==> src/rtl/uart_tx_framed.sv <==
// -----------------------------------------------------------------------------
// uart_tx_framed
//
// Serial transmitter with a small write FIFO and a per-frame configurable
// format: 5 to 8 data bits, optional even/odd parity and one or two stop bits.
// Every bit on the line (start, data, parity, stop) lasts max(cyclesPerBit,1)
// clocks. The frame format is captured when a frame starts, so changing the
// configuration inputs mid-frame only affects the following frame.
//
// Parameters
//   CLOCK_SCALE_BITS  width of the baud divider / cyclesPerBit
//   FIFO_DEPTH_LOG2   FIFO holds 2**FIFO_DEPTH_LOG2 bytes (1..6)
//
// Ports
//   clk               clock, all logic on the rising edge
//   rst               synchronous active-high reset
//   cyclesPerBit      clocks per bit; 0 behaves like 1
//   dataBits          00=5, 01=6, 10=7, 11=8 data bits
//   parityMode        00=none, 01=even, 10=odd, 11=none
//   twoStopBits       0=one stop bit, 1=two stop bits
//   dataIn            byte to queue (only the low data bits are sent)
//   dataWrite         write strobe, one byte per asserted cycle
//   blockTransmition  holds off the start of a new frame while high
//   tx                registered serial output, idles high
//   busy              frame in flight or FIFO non-empty
//   fifoFull          FIFO is at capacity
//   fifoCount         FIFO occupancy
//   overflow          one-cycle pulse after a write was dropped
// -----------------------------------------------------------------------------
module uart_tx_framed #(
    parameter int CLOCK_SCALE_BITS = 16,
    parameter int FIFO_DEPTH_LOG2  = 2
) (
    input  logic                        clk,
    input  logic                        rst,
    input  logic [CLOCK_SCALE_BITS-1:0] cyclesPerBit,
    input  logic [1:0]                  dataBits,
    input  logic [1:0]                  parityMode,
    input  logic                        twoStopBits,
    input  logic [7:0]                  dataIn,
    input  logic                        dataWrite,
    input  logic                        blockTransmition,
    output logic                        tx,
    output logic                        busy,
    output logic                        fifoFull,
    output logic [FIFO_DEPTH_LOG2:0]    fifoCount,
    output logic                        overflow
);

    localparam int FIFO_DEPTH = 1 << FIFO_DEPTH_LOG2;
    localparam logic [FIFO_DEPTH_LOG2:0] FULL_COUNT = (FIFO_DEPTH_LOG2 + 1)'(FIFO_DEPTH);

    typedef enum logic [2:0] {
        IDLE,
        START,
        DATA,
        PARITY,
        STOP
    } stateType;

    // -------------------------------------------------------------------------
    // State
    // -------------------------------------------------------------------------
    stateType                       stateReg,       stateNext;
    logic [CLOCK_SCALE_BITS-1:0]    divReg,         divNext;
    logic [2:0]                     bitCntReg,      bitCntNext;
    logic                           txReg,          txNext;
    logic                           busyReg,        busyNext;
    logic                           overflowReg,    overflowNext;
    logic [FIFO_DEPTH_LOG2:0]       countReg,       countNext;
    logic [FIFO_DEPTH_LOG2-1:0]     wrPtrReg;
    logic [FIFO_DEPTH_LOG2-1:0]     rdPtrReg;

    // Frame format captured at frame start
    logic [1:0]                     frameBitsReg,    frameBitsNext;
    logic [1:0]                     frameParityReg,  frameParityNext;
    logic                           frameTwoStopReg, frameTwoStopNext;

    // Byte being transmitted, loaded straight from the FIFO array on a pop
    logic [7:0]                     frameDataReg;
    logic [7:0]                     fifoMem [FIFO_DEPTH];

    // -------------------------------------------------------------------------
    // Derived control
    // -------------------------------------------------------------------------
    logic [CLOCK_SCALE_BITS-1:0]    bitPeriodLast;
    logic                           bitDone;
    logic                           wrEn;
    logic                           pop;
    logic                           startOk;
    logic                           startFrame;
    logic [2:0]                     lastIdx;
    logic [2:0]                     nextBitIdx;
    logic                           parityOn;
    logic                           parityBit;
    logic [7:0]                     dataMask;

    // A divisor of 0 is treated as 1, so the last divider value is 0 either way.
    assign bitPeriodLast = (cyclesPerBit == '0) ? '0 : cyclesPerBit - CLOCK_SCALE_BITS'(1);

    // ">=" keeps the bit ending even if cyclesPerBit shrinks below the
    // current divider value during a frame.
    assign bitDone    = (divReg >= bitPeriodLast);

    assign fifoFull   = (countReg == FULL_COUNT);
    assign wrEn       = dataWrite && !fifoFull;
    assign startOk    = (countReg != '0) && !blockTransmition;

    // Index of the last data bit: 5 bits -> 4, ..., 8 bits -> 7
    assign lastIdx    = {1'b1, frameBitsReg};
    assign nextBitIdx = bitCntReg + 3'd1;

    assign parityOn   = (frameParityReg == 2'b01) || (frameParityReg == 2'b10);

    // Mask of the data bits that actually go on the line for this frame
    generate
        for (genvar gi = 0; gi < 8; gi++) begin : gen_data_mask
            assign dataMask[gi] = (3'(gi) <= lastIdx);
        end
    endgenerate

    // Even parity = XOR of sent bits; odd parity inverts it
    assign parityBit = (^(frameDataReg & dataMask)) ^ (frameParityReg == 2'b10);

    // -------------------------------------------------------------------------
    // FIFO storage: array without reset so it maps onto RAM; the read is
    // registered directly into the frame data register on a pop.
    // -------------------------------------------------------------------------
    always_ff @(posedge clk) begin
        if (wrEn) begin
            fifoMem[wrPtrReg] <= dataIn;
        end
        if (pop) begin
            frameDataReg <= fifoMem[rdPtrReg];
        end
    end

    // -------------------------------------------------------------------------
    // FIFO occupancy and status
    // -------------------------------------------------------------------------
    always_comb begin
        countNext = countReg;
        case ({wrEn, pop})
            2'b10:   countNext = countReg + (FIFO_DEPTH_LOG2 + 1)'(1);
            2'b01:   countNext = countReg - (FIFO_DEPTH_LOG2 + 1)'(1);
            default: countNext = countReg;
        endcase
    end

    // A write against a full FIFO is dropped even if a pop frees a slot on
    // the same edge, since acceptance is judged on the registered full flag.
    assign overflowNext = dataWrite && fifoFull;

    // -------------------------------------------------------------------------
    // FSM next-state and output logic
    // -------------------------------------------------------------------------
    always_comb begin
        stateNext        = stateReg;
        divNext          = divReg + CLOCK_SCALE_BITS'(1);
        bitCntNext       = bitCntReg;
        txNext           = txReg;
        frameBitsNext    = frameBitsReg;
        frameParityNext  = frameParityReg;
        frameTwoStopNext = frameTwoStopReg;
        startFrame       = 1'b0;

        case (stateReg)
            IDLE: begin
                divNext = '0;
                txNext  = 1'b1;
                if (startOk) begin
                    startFrame = 1'b1;
                end
            end

            START: begin
                if (bitDone) begin
                    divNext    = '0;
                    bitCntNext = 3'd0;
                    txNext     = frameDataReg[0];
                    stateNext  = DATA;
                end
            end

            DATA: begin
                if (bitDone) begin
                    divNext = '0;
                    if (bitCntReg == lastIdx) begin
                        bitCntNext = 3'd0;
                        if (parityOn) begin
                            txNext    = parityBit;
                            stateNext = PARITY;
                        end else begin
                            txNext    = 1'b1;
                            stateNext = STOP;
                        end
                    end else begin
                        bitCntNext = nextBitIdx;
                        txNext     = frameDataReg[nextBitIdx];
                    end
                end
            end

            PARITY: begin
                if (bitDone) begin
                    divNext    = '0;
                    bitCntNext = 3'd0;
                    txNext     = 1'b1;
                    stateNext  = STOP;
                end
            end

            STOP: begin
                if (bitDone) begin
                    divNext = '0;
                    txNext  = 1'b1;
                    // bitCnt counts elapsed stop periods here
                    if (frameTwoStopReg && (bitCntReg == 3'd0)) begin
                        bitCntNext = 3'd1;
                    end else if (startOk) begin
                        // Chain straight into the next start bit, no idle gap
                        startFrame = 1'b1;
                    end else begin
                        bitCntNext = 3'd0;
                        stateNext  = IDLE;
                    end
                end
            end

            default: begin
                divNext    = '0;
                bitCntNext = 3'd0;
                txNext     = 1'b1;
                stateNext  = IDLE;
            end
        endcase

        // Frame start: pop, capture the format and drive the start bit
        if (startFrame) begin
            stateNext        = START;
            txNext           = 1'b0;
            divNext          = '0;
            bitCntNext       = 3'd0;
            frameBitsNext    = dataBits;
            frameParityNext  = parityMode;
            frameTwoStopNext = twoStopBits;
        end
    end

    assign pop      = startFrame;
    assign busyNext = (stateNext != IDLE) || (countNext != '0);

    // -------------------------------------------------------------------------
    // Registers
    // -------------------------------------------------------------------------
    always_ff @(posedge clk) begin
        if (rst) begin
            stateReg        <= IDLE;
            divReg          <= '0;
            bitCntReg       <= 3'd0;
            txReg           <= 1'b1;
            busyReg         <= 1'b0;
            overflowReg     <= 1'b0;
            countReg        <= '0;
            wrPtrReg        <= '0;
            rdPtrReg        <= '0;
            frameBitsReg    <= 2'b11;
            frameParityReg  <= 2'b00;
            frameTwoStopReg <= 1'b0;
        end else begin
            stateReg        <= stateNext;
            divReg          <= divNext;
            bitCntReg       <= bitCntNext;
            txReg           <= txNext;
            busyReg         <= busyNext;
            overflowReg     <= overflowNext;
            countReg        <= countNext;
            frameBitsReg    <= frameBitsNext;
            frameParityReg  <= frameParityNext;
            frameTwoStopReg <= frameTwoStopNext;
            if (wrEn) begin
                wrPtrReg <= wrPtrReg + FIFO_DEPTH_LOG2'(1);
            end
            if (pop) begin
                rdPtrReg <= rdPtrReg + FIFO_DEPTH_LOG2'(1);
            end
        end
    end

    assign tx        = txReg;
    assign busy      = busyReg;
    assign fifoCount = countReg;
    assign overflow  = overflowReg;

endmodule

==> config.mk <==
export PLATFORM = ihp-sg13g2
export DESIGN_NAME = uart_tx_framed
export DESIGN_NICKNAME = d
export VERILOG_FILES = /design/src/rtl/uart_tx_framed.sv
export SDC_FILE = /design/constraint.sdc
export NUM_CORES = 1
export LEC_CHECK = 0
export BUFFER_PORTS_ARGS = -buffer_cell sg13g2_buf_1
export CORE_UTILIZATION = 53
export DETAILED_ROUTE_END_ITERATION = 12
export HOLD_SLACK_MARGIN = 0.02
export PLACE_DENSITY = 0.76
export SKIP_LAST_GASP = 1
export SLEW_MARGIN = 5
export SYNTH_ARGS = -nofsm -noshare
export SYNTH_HDL_FRONTEND = slang
export SYNTH_SLANG_ARGS = --single-unit
==> constraint.sdc <==
create_clock -name clk -period 2 [get_ports clk]
set_input_delay 0 -clock clk [delete_from_list [all_inputs] [get_ports clk]]
set_output_delay 0 -clock clk [all_outputs]
set_load 0.005 [all_outputs]
==> impl_metrics.sql, run 1 <==
INSERT INTO impl_metrics (metric_group, metric, value, unit) VALUES
('clocking', 'clk-insertion-delay-late', '330', 'ps'),
('place', 'place_hpwl', '11.3', 'mm'),
('clocking', 'root_buffer', 'buf_4', ''),
('grt', 'pin_count_of_the_biggest_net_entering_global_routing', '17', ''),
('pwr', 'power.density', '490', 'nW/um2'),
('timing', 'worst_pin_slew', '426', 'ps'),
('worst_setup_path', 'critPathRequiredTime', '2190', 'ps'),
('synthesis', 'ys_ff_latch', '77', ''),
('cells_and_area', 'postLayoutCellArea', '10700', 'um2'),
('outcome', 'violations_in_the_final_reports', 'max-fanout violations', ''),
('timing', 'fin_worst_hold_slack', '170', 'ps'),
('place', 'postPlaceCellArea', '9670', 'um2'),
('clocking', 'clk_pin_slew_worst_paths', '30', 'ps'),
('outcome', 'run_status', 'finished with violations', ''),
('timing', 'timing.final.setup_violations', '0', ''),
('worst_setup_path', 'worst_r2r_startpoint', 'divReg[1]$_SDFF_PP0_', ''),
('routing', 'routed_wl', '15.2', 'mm'),
('cells_and_area', 'diodes', '0', ''),
('synthesis', 'post_synth_mux_area_share', '13.3', '%'),
('cells_and_area', 'layout_common_cells', 'buf_1 (91), tiehi (77), dfrbpq_1 (72), nor2_1 (49), mux2_1 (43)', ''),
('routing', 'vias', '4060', ''),
('cells_and_area', 'finalCoreUtilization', '66.1', '%'),
('synthesis', 'synth_ff_type', 'dfrbpq_1', ''),
('timing', 'max_slew_margin', '83.0', '%'),
('synthesis', 'netlist_area', '8890', 'um2'),
('synthesis', 'avgSynthCellArea', '16.8', 'um2'),
('die', 'die_width', '165', 'um'),
('clocking', 'clock_path_buffers', '2', ''),
('worst_setup_path', 'critical-path-top-cell-by-count', 'o21ai_1', ''),
('die', 'placementRows', '33', ''),
('worst_setup_path', 'critPathMaxFanout', '7', ''),
('routing', 'detailedRoute.firstIterationViolations', '285', ''),
('synthesis', 'yosysWarnings', '1', ''),
('die', 'die_y', '165', 'um'),
('worst_setup_path', 'crit_type', 'flop to flop', ''),
('die', 'effective_utilization_at_floorplan', '55.2', '%'),
('min_path', 'worst_hold_path.endpoint', 'fifoCount[1]$_SDFF_PP0_', ''),
('routing', 'top_signal_layer_used', 'Metal4', ''),
('cells_and_area', 'final.fill_count', '797', ''),
('grt', 'initial_antenna_violation_count', '0', ''),
('timing', 'report.final.slew_viol_count', '0', ''),
('synthesis', 'synthXorXnorAreaFrac', '5.39', '%'),
('routing', 'metal4_length', '420', 'um'),
('worst_setup_path', 'critical_path.slowest_cell', 'dfrbpq_2', ''),
('min_path', 'hold_start', 'blockTransmition', ''),
('place', 'port_buffers', '39', ''),
('routing', 'detailedRoute.firstPassIterationCount', '4', ''),
('cells_and_area', 'area_growth_syn_to_layout', '19.8', '%'),
('synthesis', 'simple_logic_cell_fraction_of_the_synthesized_area', '22.1', '%'),
('timing', 'setup_repair_after_global_routing_missed_its_margin', 'true', ''),
('worst_setup_path', 'ff2ff_setup_slack', '10', 'ps'),
('worst_setup_path', 'critical-path-top-delay-family', 'compound AO/OA/AOI/OAI gates', ''),
('timing', 'report.final.hold_viol_count', '0', ''),
('grt', 'via_count_of_the_first_global_routing_pass', '4068', ''),
('synthesis', 'synthesis.instances', '529', ''),
('grt', 'grt_overflow', '0', ''),
('timing', 'timing.clock.skew', '8.19', 'ps'),
('grt', 'overall_routing_resource_usage', '7.66', '%'),
('worst_setup_path', 'rr_endpoint', 'busy$_SDFF_PP0_', ''),
('timing', 'layout_worst_path_cycle_share', '99.4', '%'),
('clocking', 'tritoncts', 'done', ''),
('timing', 'max_fanout_violation_count', '1', ''),
('job', 'max_cap_violations', '0', ''),
('place', 'place.gp.congestion', '0.461', ''),
('routing', 'wl_per_cell', '21.5', 'um'),
('grt', 'global_route_wire_length_before_repair', '24.2', 'mm'),
('clocking', 'cts-buffers-inserted', '17', ''),
('synthesis', 'synthDistinctLibCells', '40', ''),
('synthesis', 'largest_family_of_logic_cells_by_synthesized_area', 'simple AND/OR/NAND/NOR gates', ''),
('worst_setup_path', 'cp.arrival', '2180', 'ps'),
('timing', 'max_freq', '503', 'MHz');
==> Yosys cell counts, types with 3 or more instances <==
master / n / share of area, %
or2_1: 3 / 0.31
inv_1: 24 / 1.5
nor3_1: 19 / 1.9
xnor2_1: 22 / 3.6
buf_1: 24 / 2.0
nor4_1: 5 / 0.61
nand2_1: 45 / 3.7
a21o_1: 5 / 0.71
buf_4: 7 / 1.1
nor2_1: 50 / 4.1
dfrbpq_1: 77 / 42
xor2_1: 11 / 1.8
o21ai_1: 31 / 3.2
and3_1: 5 / 0.71
mux2_1: 43 / 8.8
and2_1: 10 / 1.0
a221oi_1: 14 / 2.3
buf_8: 10 / 2.7
nand3b_1: 6 / 0.86
a21oi_1: 26 / 2.7
nor2b_1: 12 / 1.2
nand2b_1: 24 / 2.4
nand3_1: 13 / 1.3
nor4_2: 4 / 0.98
nand4_1: 10 / 1.2
mux4_1: 10 / 4.3
==> worst register-to-register path: cells and delay by family, from the launching register on <==
family,cells,stage delay [ps]
DFF,1,220
and+or+nand+nor,4,440
buffers and inverters,4,420
AOI/OAI and AO/OA,7,780
==> area by class of cell <==
class,instances,area (um2),area share (%)
clock buffers,17,392,3.68
clock inverters,3,16.3,0.153
inverters,25,140,1.31
multi-input cells,383,4520,42.4
flip-flops and latches,77,3780,35.5
tie cells,77,559,5.25
repair buffers,124,1250,11.7
==> sequential cells by signal (all words and copies together) (netlist names), 2 cells and up <==
register and cells:
rdPtrReg 2, stateReg 3, frameBitsReg 2, fifoMem 32, frameDataReg 8, divReg 16
frameParityReg 2, wrPtrReg 2, bitCntReg 3, fifoCount 3
==> per-stage QoR <==
| stage | worst slack [ps] | TNS (ps) | power (mW) | std cells |
|---|---|---|---|---|
| after CTS | -3.00 | -3.00 | 5.10 | 698 |
| final | 13.0 | 0 | 5.22 | 706 |
| after detailed placement | -130 | -2510 | 4.05 | 659 |
| after floorplan | 48.6 | 0 | 3.77 | 605 |
| after global placement | -53.3 | -493 | 4.01 | 659 |
| after global routing | -156 | -2810 | 5.46 | 706 |
==> power breakdown <==
group | total (mW) | internal, mW | switching (mW)
logic | 1.35 | 0.813 | 0.534
clock network | 1.02 | 0.606 | 0.409
registers | 2.86 | 2.67 | 0.192
total | 5.22 | 4.09 | 1.13
==> per-layer routing <==
metal	global-route usage (%)	vias up
Metal1	-	2170
Metal5	0	-
Metal4	0.0507	0
Metal2	21.0	1792
Metal3	10.7	98
==> logic make-up (layout without fill, tap and decap cells) <==
group                     Yosys count  count (layout)
AOI/OAI and AO/OA                  79              79
muxes                              54              54
other                               1              77
DFF                                77              77
buffers and inverters              68             169
and+or+nand+nor                   217             217
xor gates and xnor gates           33              33
==> repair_timing <==
item,4_1_cts,5_1_grt
hold buffers,16,0
setup buffers,3,8
endpoints found under the setup margin,22,42
hold endpoints to repair,40,0
gates resized for setup,4,33
pin swaps,6,22
==> worst max path at each step <==
stage / start / endpoint / slack (ps) / depth (start not counted)
global route: divReg[1]$_SDFF_PP0_ / busy$_SDFF_PP0_ / -160 / 15
CTS: divReg[2]$_SDFF_PP0_ / bitCntReg[0]$_SDFFE_PP0P_ / -3 / 12
floorplan: cyclesPerBit[3] / busy$_SDFF_PP0_ / 50 / 14
finish: divReg[1]$_SDFF_PP0_ / busy$_SDFF_PP0_ / 10 / 15
detailed placement: cyclesPerBit[1] / bitCntReg[0]$_SDFFE_PP0P_ / -130 / 14
global placement: cyclesPerBit[3] / busy$_SDFF_PP0_ / -50 / 15
No activity file was read; power rests on OpenSTA's default activity.
==> run 2, diff against run 1 <==
--- a/config.mk
+++ b/config.mk
@@ -5,11 +5,11 @@
 export SDC_FILE = /design/constraint.sdc
 export NUM_CORES = 1
 export LEC_CHECK = 0
-export BUFFER_PORTS_ARGS = -buffer_cell sg13g2_buf_1
-export CORE_UTILIZATION = 53
+export CORE_UTILIZATION = 57
 export DETAILED_ROUTE_END_ITERATION = 12
+export DONT_BUFFER_PORTS = 1
 export HOLD_SLACK_MARGIN = 0.02
-export PLACE_DENSITY = 0.76
+export PLACE_DENSITY = 0.78
 export SKIP_LAST_GASP = 1
 export SLEW_MARGIN = 5
 export SYNTH_ARGS = -nofsm -noshare
==> constraint.sdc (replaced) <==
create_clock -name clk -period 1.7 [get_ports clk]
set_input_delay 0 -clock clk [delete_from_list [all_inputs] [get_ports clk]]
set_output_delay 0 -clock clk [all_outputs]
set_load 0.005 [all_outputs]
==> impl_metrics.sql, run 2 (synthesis results as in run 1) <==
INSERT INTO impl_metrics (metric_group, metric, value, unit) VALUES
('cells_and_area', 'layout-drive-gt1-share', '11.8', '%'),
('worst_setup_path', 'crit_type', 'flop to flop', ''),
('cells_and_area', 'layout_common_cells', 'tiehi (77), dfrbpq_1 (74), buf_1 (71), mux2_1 (43), nand2_1 (41)', ''),
('clocking', 'cts-buffers-inserted', '17', ''),
('grt', 'global_route_wire_length_before_repair', '25.6', 'mm'),
('cells_and_area', 'regs_by_ff_count', 'fifoMem: 32 flops, divReg: 16 flops, frameDataReg: 8 flops', ''),
('pwr', 'p_leak', '339', 'nW'),
('clocking', 'clock_path_buffers', '2', ''),
('place', 'place.gp.congestion', '0.463', ''),
('worst_setup_path', 'setup.worst_path.start_class', 'flop', ''),
('place', 'place_hpwl', '11.4', 'mm'),
('timing', 'timing.clock.skew', '3.82', 'ps'),
('cells_and_area', 'diodes', '0', ''),
('worst_setup_path', 'timing.critical_path.cells', 'buf_1, nand2b_1, o21ai_1, a21oi_1, a221oi_1, and4_2, a221oi_1, o21ai_1, and2_2, a221oi_1, nor3_2, buf_1, inv_1', ''),
('outcome', 'violations_in_the_final_reports', 'max-fanout violations, negative setup slack', ''),
('grt', 'overall_routing_resource_usage', '8.47', '%'),
('cells_and_area', 'registers.top_by_ff_count', 'fifoMem', ''),
('die', 'placementRows', '32', ''),
('grt', 'via_count_of_the_first_global_routing_pass', '4092', ''),
('clocking', 'clk-insertion-delay-late', '330', 'ps'),
('cells_and_area', 'area_growth_syn_to_layout', '20.1', '%'),
('timing', 'setup_repair_after_global_routing_missed_its_margin', 'true', ''),
('job', 'max_cap_violations', '0', ''),
('routing', 'drt_drc_violations_left', '0', ''),
('worst_setup_path', 'critPathMaxFanout', '5', ''),
('die', 'pin_count', '40', ''),
('die', 'core_area', '15000', 'um2'),
('worst_setup_path', 'critical_path.slowest_cell', 'dfrbpq_2', ''),
('grt', 'grt_overflow', '0', ''),
('min_path', 'holdCritPathClass', 'input pin to flop', ''),
('clocking', 'root_buffer', 'buf_4', ''),
('pwr', 'total_power', '6.10', 'mW'),
('routing', 'route.layer.metal2.wl', '8.97', 'mm'),
('worst_setup_path', 'critical-path-top-delay-family', 'compound AO/OA/AOI/OAI gates', ''),
('timing', 'worst_pin_slew', '538', 'ps'),
('worst_setup_path', 'critical-path-top-cell-by-count', 'a221oi_1', ''),
('routing', 'wl_metal3', '6.01', 'mm'),
('place', 'post-place-ws', '-310', 'ps'),
('die', 'die_y', '160', 'um'),
('routing', 'routed_wl', '15.5', 'mm'),
('die', 'effective_utilization_at_floorplan', '59.1', '%'),
('grt', 'initial_antenna_violation_count', '0', ''),
('timing', 'timing.setup.tns', '-6240', 'ps'),
('routing', 'route.antenna.remaining_nets', '0', ''),
('timing', 'timing.final.setup_violations', '42', ''),
('worst_setup_path', 'critPathMaxStageDelay', '200', 'ps'),
('timing', 'report.final.hold_viol_count', '0', ''),
('routing', 'vias_per_cell', '5.95', ''),
('routing', 'vias', '4137', ''),
('timing', 'report.final.slew_viol_count', '0', ''),
('cells_and_area', 'largest_reg_flops', '32', ''),
('cells_and_area', 'final.fill_count', '691', ''),
('clocking', 'htreeDepth', '4', ''),
('timing', 'final.min_clock_period', '1900', 'ps'),
('worst_setup_path', 'critical_path_buf_inv_count', '3', ''),
('clocking', 'clk_pin_slew_worst_paths', '30', 'ps'),
('die', 'nWellTaps', '0', ''),
('routing', 'detailedRoute.firstPassIterationCount', '4', ''),
('worst_setup_path', 'cp.arrival', '2120', 'ps'),
('cells_and_area', 'layout.cells.most_common', 'tiehi', ''),
('outcome', 'run_status', 'finished with violations', ''),
('timing', 'layout_setup_ws', '-198', 'ps'),
('timing', 'fin_worst_hold_slack', '29.1', 'ps'),
('cells_and_area', 'finish.net_count', '727', ''),
('pwr', 'power.density', '571', 'nW/um2'),
('die', 'die_width', '160', 'um'),
('grt', 'pin_count_of_the_biggest_net_entering_global_routing', '18', ''),
('timing', 'max_fanout_violation_count', '1', ''),
('worst_setup_path', 'worstSetupEndpointType', 'flop', ''),
('timing', 'layout_worst_path_cycle_share', '112', '%'),
('pwr', 'vdd.ir_drop.worst', '11.5', 'mV'),
('timing', 'max_slew_margin', '78.5', '%'),
('routing', 'wl_per_cell', '22.3', 'um'),
('timing', 'max_freq', '527', 'MHz'),
('routing', 'metal4_length', '548', 'um'),
('clocking', 'tritoncts', 'done', ''),
('worst_setup_path', 'critPathRequiredTime', '1920', 'ps'),
('place', 'port_buffers', '0', ''),
('routing', 'detailedRoute.firstIterationViolations', '241', ''),
('die', 'die-area', '25600', 'um2'),
('clocking', 'clock-sinks', '77', '');
run 2: changes by cell type in the layout (fill, tap and decap cells not counted), sizes merged:
cell | before | now
buf | 125 | 106
dlygate4sd3 | 16 | 24
run 2: stage by stage:
| stage | utilization [%] | cell area (um2) | instances |
|---|---|---|---|
| after floorplan | - | 9610 | 605 |
| after global placement | 64.2 | 9650 | 642 |
| after detailed placement | 64.2 | 9650 | 642 |
| after CTS | 69.8 | 10500 | 689 |
| after global routing | 71.0 | 10700 | 695 |
| final | 71.0 | 10700 | 695 |
run 2: path summary, 6_finish.rpt:
check	startpoint	endpoint	slack, ps	cells after the start
max	divReg[1]$_SDFF_PP0_	fifoCount[1]$_SDFF_PP0_	-200	13
min	rst	busy$_SDFF_PP0_	30	4
max reg2reg	divReg[1]$_SDFF_PP0_	fifoCount[1]$_SDFF_PP0_	-200	13
min reg2reg	frameTwoStopReg$_SDFFE_PP0P_	frameTwoStopReg$_SDFFE_PP0P_	320	2
run 2: worst register-to-register path, stage by stage, from the launching register on:
cell	delay [ps]
dfrbpq_2	200
buf_1	70
nand2b_1	80
o21ai_1	140
a21oi_1	100
a221oi_1	100
and4_2	200
a221oi_1	130
o21ai_1	200
and2_2	180
a221oi_1	110
nor3_2	150
buf_1	90
inv_1	20
run 2: power by group:
| part | switching [mW] | internal, mW | total, mW |
|---|---|---|---|
| Combinational | 0.609 | 0.923 | 1.53 |
| Clock | 0.478 | 0.714 | 1.19 |
| Sequential | 0.242 | 3.14 | 3.38 |
| Total | 1.33 | 4.77 | 6.10 |
run 2: metal layers:
layer	GRT usage [%]	up-vias	part of all wire, %
Metal4	0	0	3.5
Metal3	11.6	124	39
Metal1	-	2151	-
Metal5	0	-	0
Metal2	23.8	1862	58
run 2: area by class of cell:
| class | instances | area, um2 | area share (%) |
|---|---|---|---|
| clock buffers | 17 | 392 | 3.67 |
| clock inverters | 3 | 16.3 | 0.153 |
| inverters | 25 | 138 | 1.29 |
| multi-input cells | 383 | 4570 | 42.8 |
| flip-flops and latches | 77 | 3780 | 35.4 |
| tie cells | 77 | 559 | 5.23 |
| repair buffers | 113 | 1230 | 11.5 |
run 2: what timing repair did:
item | 4_1_cts | 5_1_grt
pin swaps | 25 | 17
hold buffers | 20 | 4
hold endpoints to repair | 51 | 11
setup buffers | 7 | 3
gates resized for setup | 13 | 15
setup endpoints to repair | 42 | 42
==> run 3, diff against run 2 <==
==> constraint.sdc (replaced) <==
create_clock -name clk -period 1.7 [get_ports clk]
set_input_delay 0.34 -clock clk [delete_from_list [all_inputs] [get_ports clk]]
set_output_delay 0.34 -clock clk [all_outputs]
set_load 0.005 [all_outputs]
==> impl_metrics.sql, run 3 (synthesis results as in run 1) <==
INSERT INTO impl_metrics (metric_group, metric, value, unit) VALUES
('place', 'postPlaceCellArea', '9700', 'um2'),
('die', 'core_area', '15000', 'um2'),
('routing', 'wl_metal3', '5.80', 'mm'),
('worst_setup_path', 'cp.arrival', '2160', 'ps'),
('die', 'nWellTaps', '0', ''),
('timing', 'report.final.slew_viol_count', '0', ''),
('cells_and_area', 'area_growth_syn_to_layout', '17.8', '%'),
('place', 'place_hpwl', '11.7', 'mm'),
('routing', 'route.antenna.remaining_nets', '0', ''),
('cells_and_area', 'layout-drive-gt1-share', '12.8', '%'),
('routing', 'routed_wl', '15.3', 'mm'),
('timing', 'setup_repair_after_global_routing_missed_its_margin', 'true', ''),
('cells_and_area', 'layout_common_cells', 'buf_1 (84), dfrbpq_1 (77), tiehi (77), mux2_1 (43), nand2_1 (42)', ''),
('pwr', 'net_switching_fraction_of_the_power', '21.7', '%'),
('die', 'die_width', '160', 'um'),
('cells_and_area', 'largest_reg_flops', '32', ''),
('routing', 'drt_drc_violations_left', '0', ''),
('outcome', 'run_status', 'finished with violations', ''),
('worst_setup_path', 'worstSetupEndpointType', 'flop', ''),
('pwr', 'power_report.internal_total', '4.77', 'mW'),
('cells_and_area', 'diodes', '0', ''),
('pwr', 'p_leak', '346', 'nW'),
('cells_and_area', 'registers.top_by_ff_count', 'fifoMem', ''),
('min_path', 'holdCritPathClass', 'input pin to flop', ''),
('timing', 'worst_pin_slew', '579', 'ps'),
('timing', 'report.final.hold_viol_count', '0', ''),
('cells_and_area', 'layout.cells.most_common', 'buf_1', ''),
('clocking', 'clock-sinks', '77', ''),
('grt', 'via_count_of_the_first_global_routing_pass', '3958', ''),
('place', 'place.gp.congestion', '0.461', ''),
('routing', 'vias', '4106', ''),
('pwr', 'power.density', '582', 'nW/um2'),
('cells_and_area', 'regs_by_ff_count', 'fifoMem: 32 flops, divReg: 16 flops, frameDataReg: 8 flops', ''),
('routing', 'metal4_length', '892', 'um'),
('grt', 'pin_count_of_the_biggest_net_entering_global_routing', '18', ''),
('worst_setup_path', 'critPathRequiredTime', '1900', 'ps'),
('routing', 'vias_per_cell', '5.95', ''),
('clocking', 'tritoncts', 'done', ''),
('job', 'max_cap_violations', '0', ''),
('clocking', 'cts-buffers-inserted', '17', ''),
('grt', 'global_route_wire_length_before_repair', '24.5', 'mm'),
('die', 'effective_utilization_at_floorplan', '59.1', '%'),
('pwr', 'power.clock.fraction', '19.4', '%'),
('clocking', 'clk-insertion-delay-late', '330', 'ps'),
('worst_setup_path', 'setup.worst_path.start_class', 'input pin', ''),
('timing', 'timing.setup.tns', '-9170', 'ps'),
('die', 'pin_count', '40', ''),
('pwr', 'vdd.ir_drop.worst', '8.77', 'mV'),
('routing', 'top_signal_layer_used', 'Metal4', ''),
('routing', 'detailedRoute.firstIterationViolations', '211', ''),
('cells_and_area', 'postLayoutCellArea', '10500', 'um2'),
('cells_and_area', 'multiInputGateArea', '4580', 'um2'),
('timing', 'timing.final.setup_violations', '42', ''),
('clocking', 'clk_pin_slew_worst_paths', '30', 'ps'),
('routing', 'detailedRoute.firstPassIterationCount', '4', ''),
('clocking', 'clock_path_buffers', '2', ''),
('grt', 'grt_overflow', '0', ''),
('timing', 'fin_worst_hold_slack', '63.2', 'ps'),
('grt', 'overall_routing_resource_usage', '8.16', '%'),
('clocking', 'root_buffer', 'buf_4', ''),
('pwr', 'power_frac_seq', '55.2', '%'),
('routing', 'wl_per_cell', '22.2', 'um'),
('die', 'placementRows', '32', ''),
('pwr', 'power.net_switching', '1.32', 'mW'),
('outcome', 'violations_in_the_final_reports', 'max-fanout violations, negative setup slack', ''),
('timing', 'timing.clock.skew', '7.75', 'ps'),
('cells_and_area', 'finish.net_count', '722', ''),
('routing', 'route.layer.metal2.wl', '8.60', 'mm'),
('timing', 'max_fanout_violation_count', '1', ''),
('cells_and_area', 'final.fill_count', '710', ''),
('worst_setup_path', 'critPathMaxFanout', '7', ''),
('timing', 'layout_setup_ws', '-263', 'ps'),
('clocking', 'htreeDepth', '4', ''),
('grt', 'initial_antenna_violation_count', '0', ''),
('timing', 'max_slew_margin', '76.9', '%'),
('worst_setup_path', 'crit_type', 'input pin to flop', ''),
('timing', 'final.min_clock_period', '1960', 'ps'),
('timing', 'layout_worst_path_cycle_share', '115', '%'),
('cells_and_area', 'sequential_cell_area', '3770', 'um2'),
('timing', 'max_freq', '509', 'MHz'),
('die', 'die_y', '160', 'um'),
('die', 'die-area', '25600', 'um2'),
('pwr', 'power_frac_comb', '25.4', '%'),
('place', 'port_buffers', '0', '');
## run 3: changes by cell type in the layout (fill, tap and decap cells not counted), moves of 3 or more
| cell | change |
|---|---|
| buf_1 | +13 |
| buf_2 | +3 |
| buf_8 | +5 |
| dfrbpq_1 | +3 |
| dfrbpq_2 | -3 |
| dlygate4sd3_1 | -24 |
| nor2_1 | -6 |
| nor2_2 | +6 |
## run 3: worst paths after layout
path	startpoint	endpoint	slack [ps]	depth (start not counted)
setup / recovery	cyclesPerBit[1]	busy$_SDFF_PP0_	-260	13
hold / removal	rst	stateReg[0]$_SDFF_PP0_	60	1
setup reg to reg	divReg[1]$_SDFF_PP0_	busy$_SDFF_PP0_	-260	13
hold reg to reg	frameTwoStopReg$_SDFFE_PP0P_	frameTwoStopReg$_SDFFE_PP0P_	310	2
## run 3: critical path, cell delays in order
cell      delay [ps]
nor4_2           210
nand4_1          140
buf_2            130
a221oi_1         190
nor2b_2          160
and3_1           110
a221oi_1         100
buf_1            100
or2_2            140
a221oi_1         180
nand3_1          130
o21ai_1          140
nand4_1           90
## run 3: cell type report
type,count,share of cell area (%)
Clock buffer,17,3.74
Clock inverter,3,0.156
Tie cell,77,5.34
Sequential cell,77,36.0
Multi-Input combinational cell,383,43.8
Timing Repair Buffer,108,9.68
Inverter,25,1.32
## run 3: timing repair
| action | in CTS | in global routing |
|---|---|---|
| endpoints found under the setup margin | 42 | 42 |
| hold buffers | 0 | 0 |
| setup buffers | 16 | 6 |
| gates resized for setup | 23 | 12 |
| pin swaps | 25 | 26 |
## run 3: layer usage
metal | GRT usage, % | vias up
Metal1 | - | 2133
Metal2 | 22.4 | 1798
Metal3 | 11.3 | 175
Metal4 | 0.337 | 0
Metal5 | 0 | -
## run 3: per-stage QoR
stage	power [mW]	instances	worst slack, ps	utilization (%)
after global placement	4.69	653	-586	64.5
final	6.10	690	-263	69.7
after CTS	6.10	687	-292	69.1
after global routing	6.37	690	-380	69.7
after floorplan	4.52	605	-501	-
after detailed placement	4.76	653	-720	64.5
## run 3: power by group through the flow
stage | logic (mW) | clock network (mW) | registers, mW
floorplan | 1.23 | 0 | 3.29
global placement | 1.32 | 0 | 3.37
detailed placement | 1.37 | 0 | 3.39
CTS | 1.52 | 1.21 | 3.37
global route | 1.68 | 1.29 | 3.41
finish | 1.55 | 1.19 | 3.36
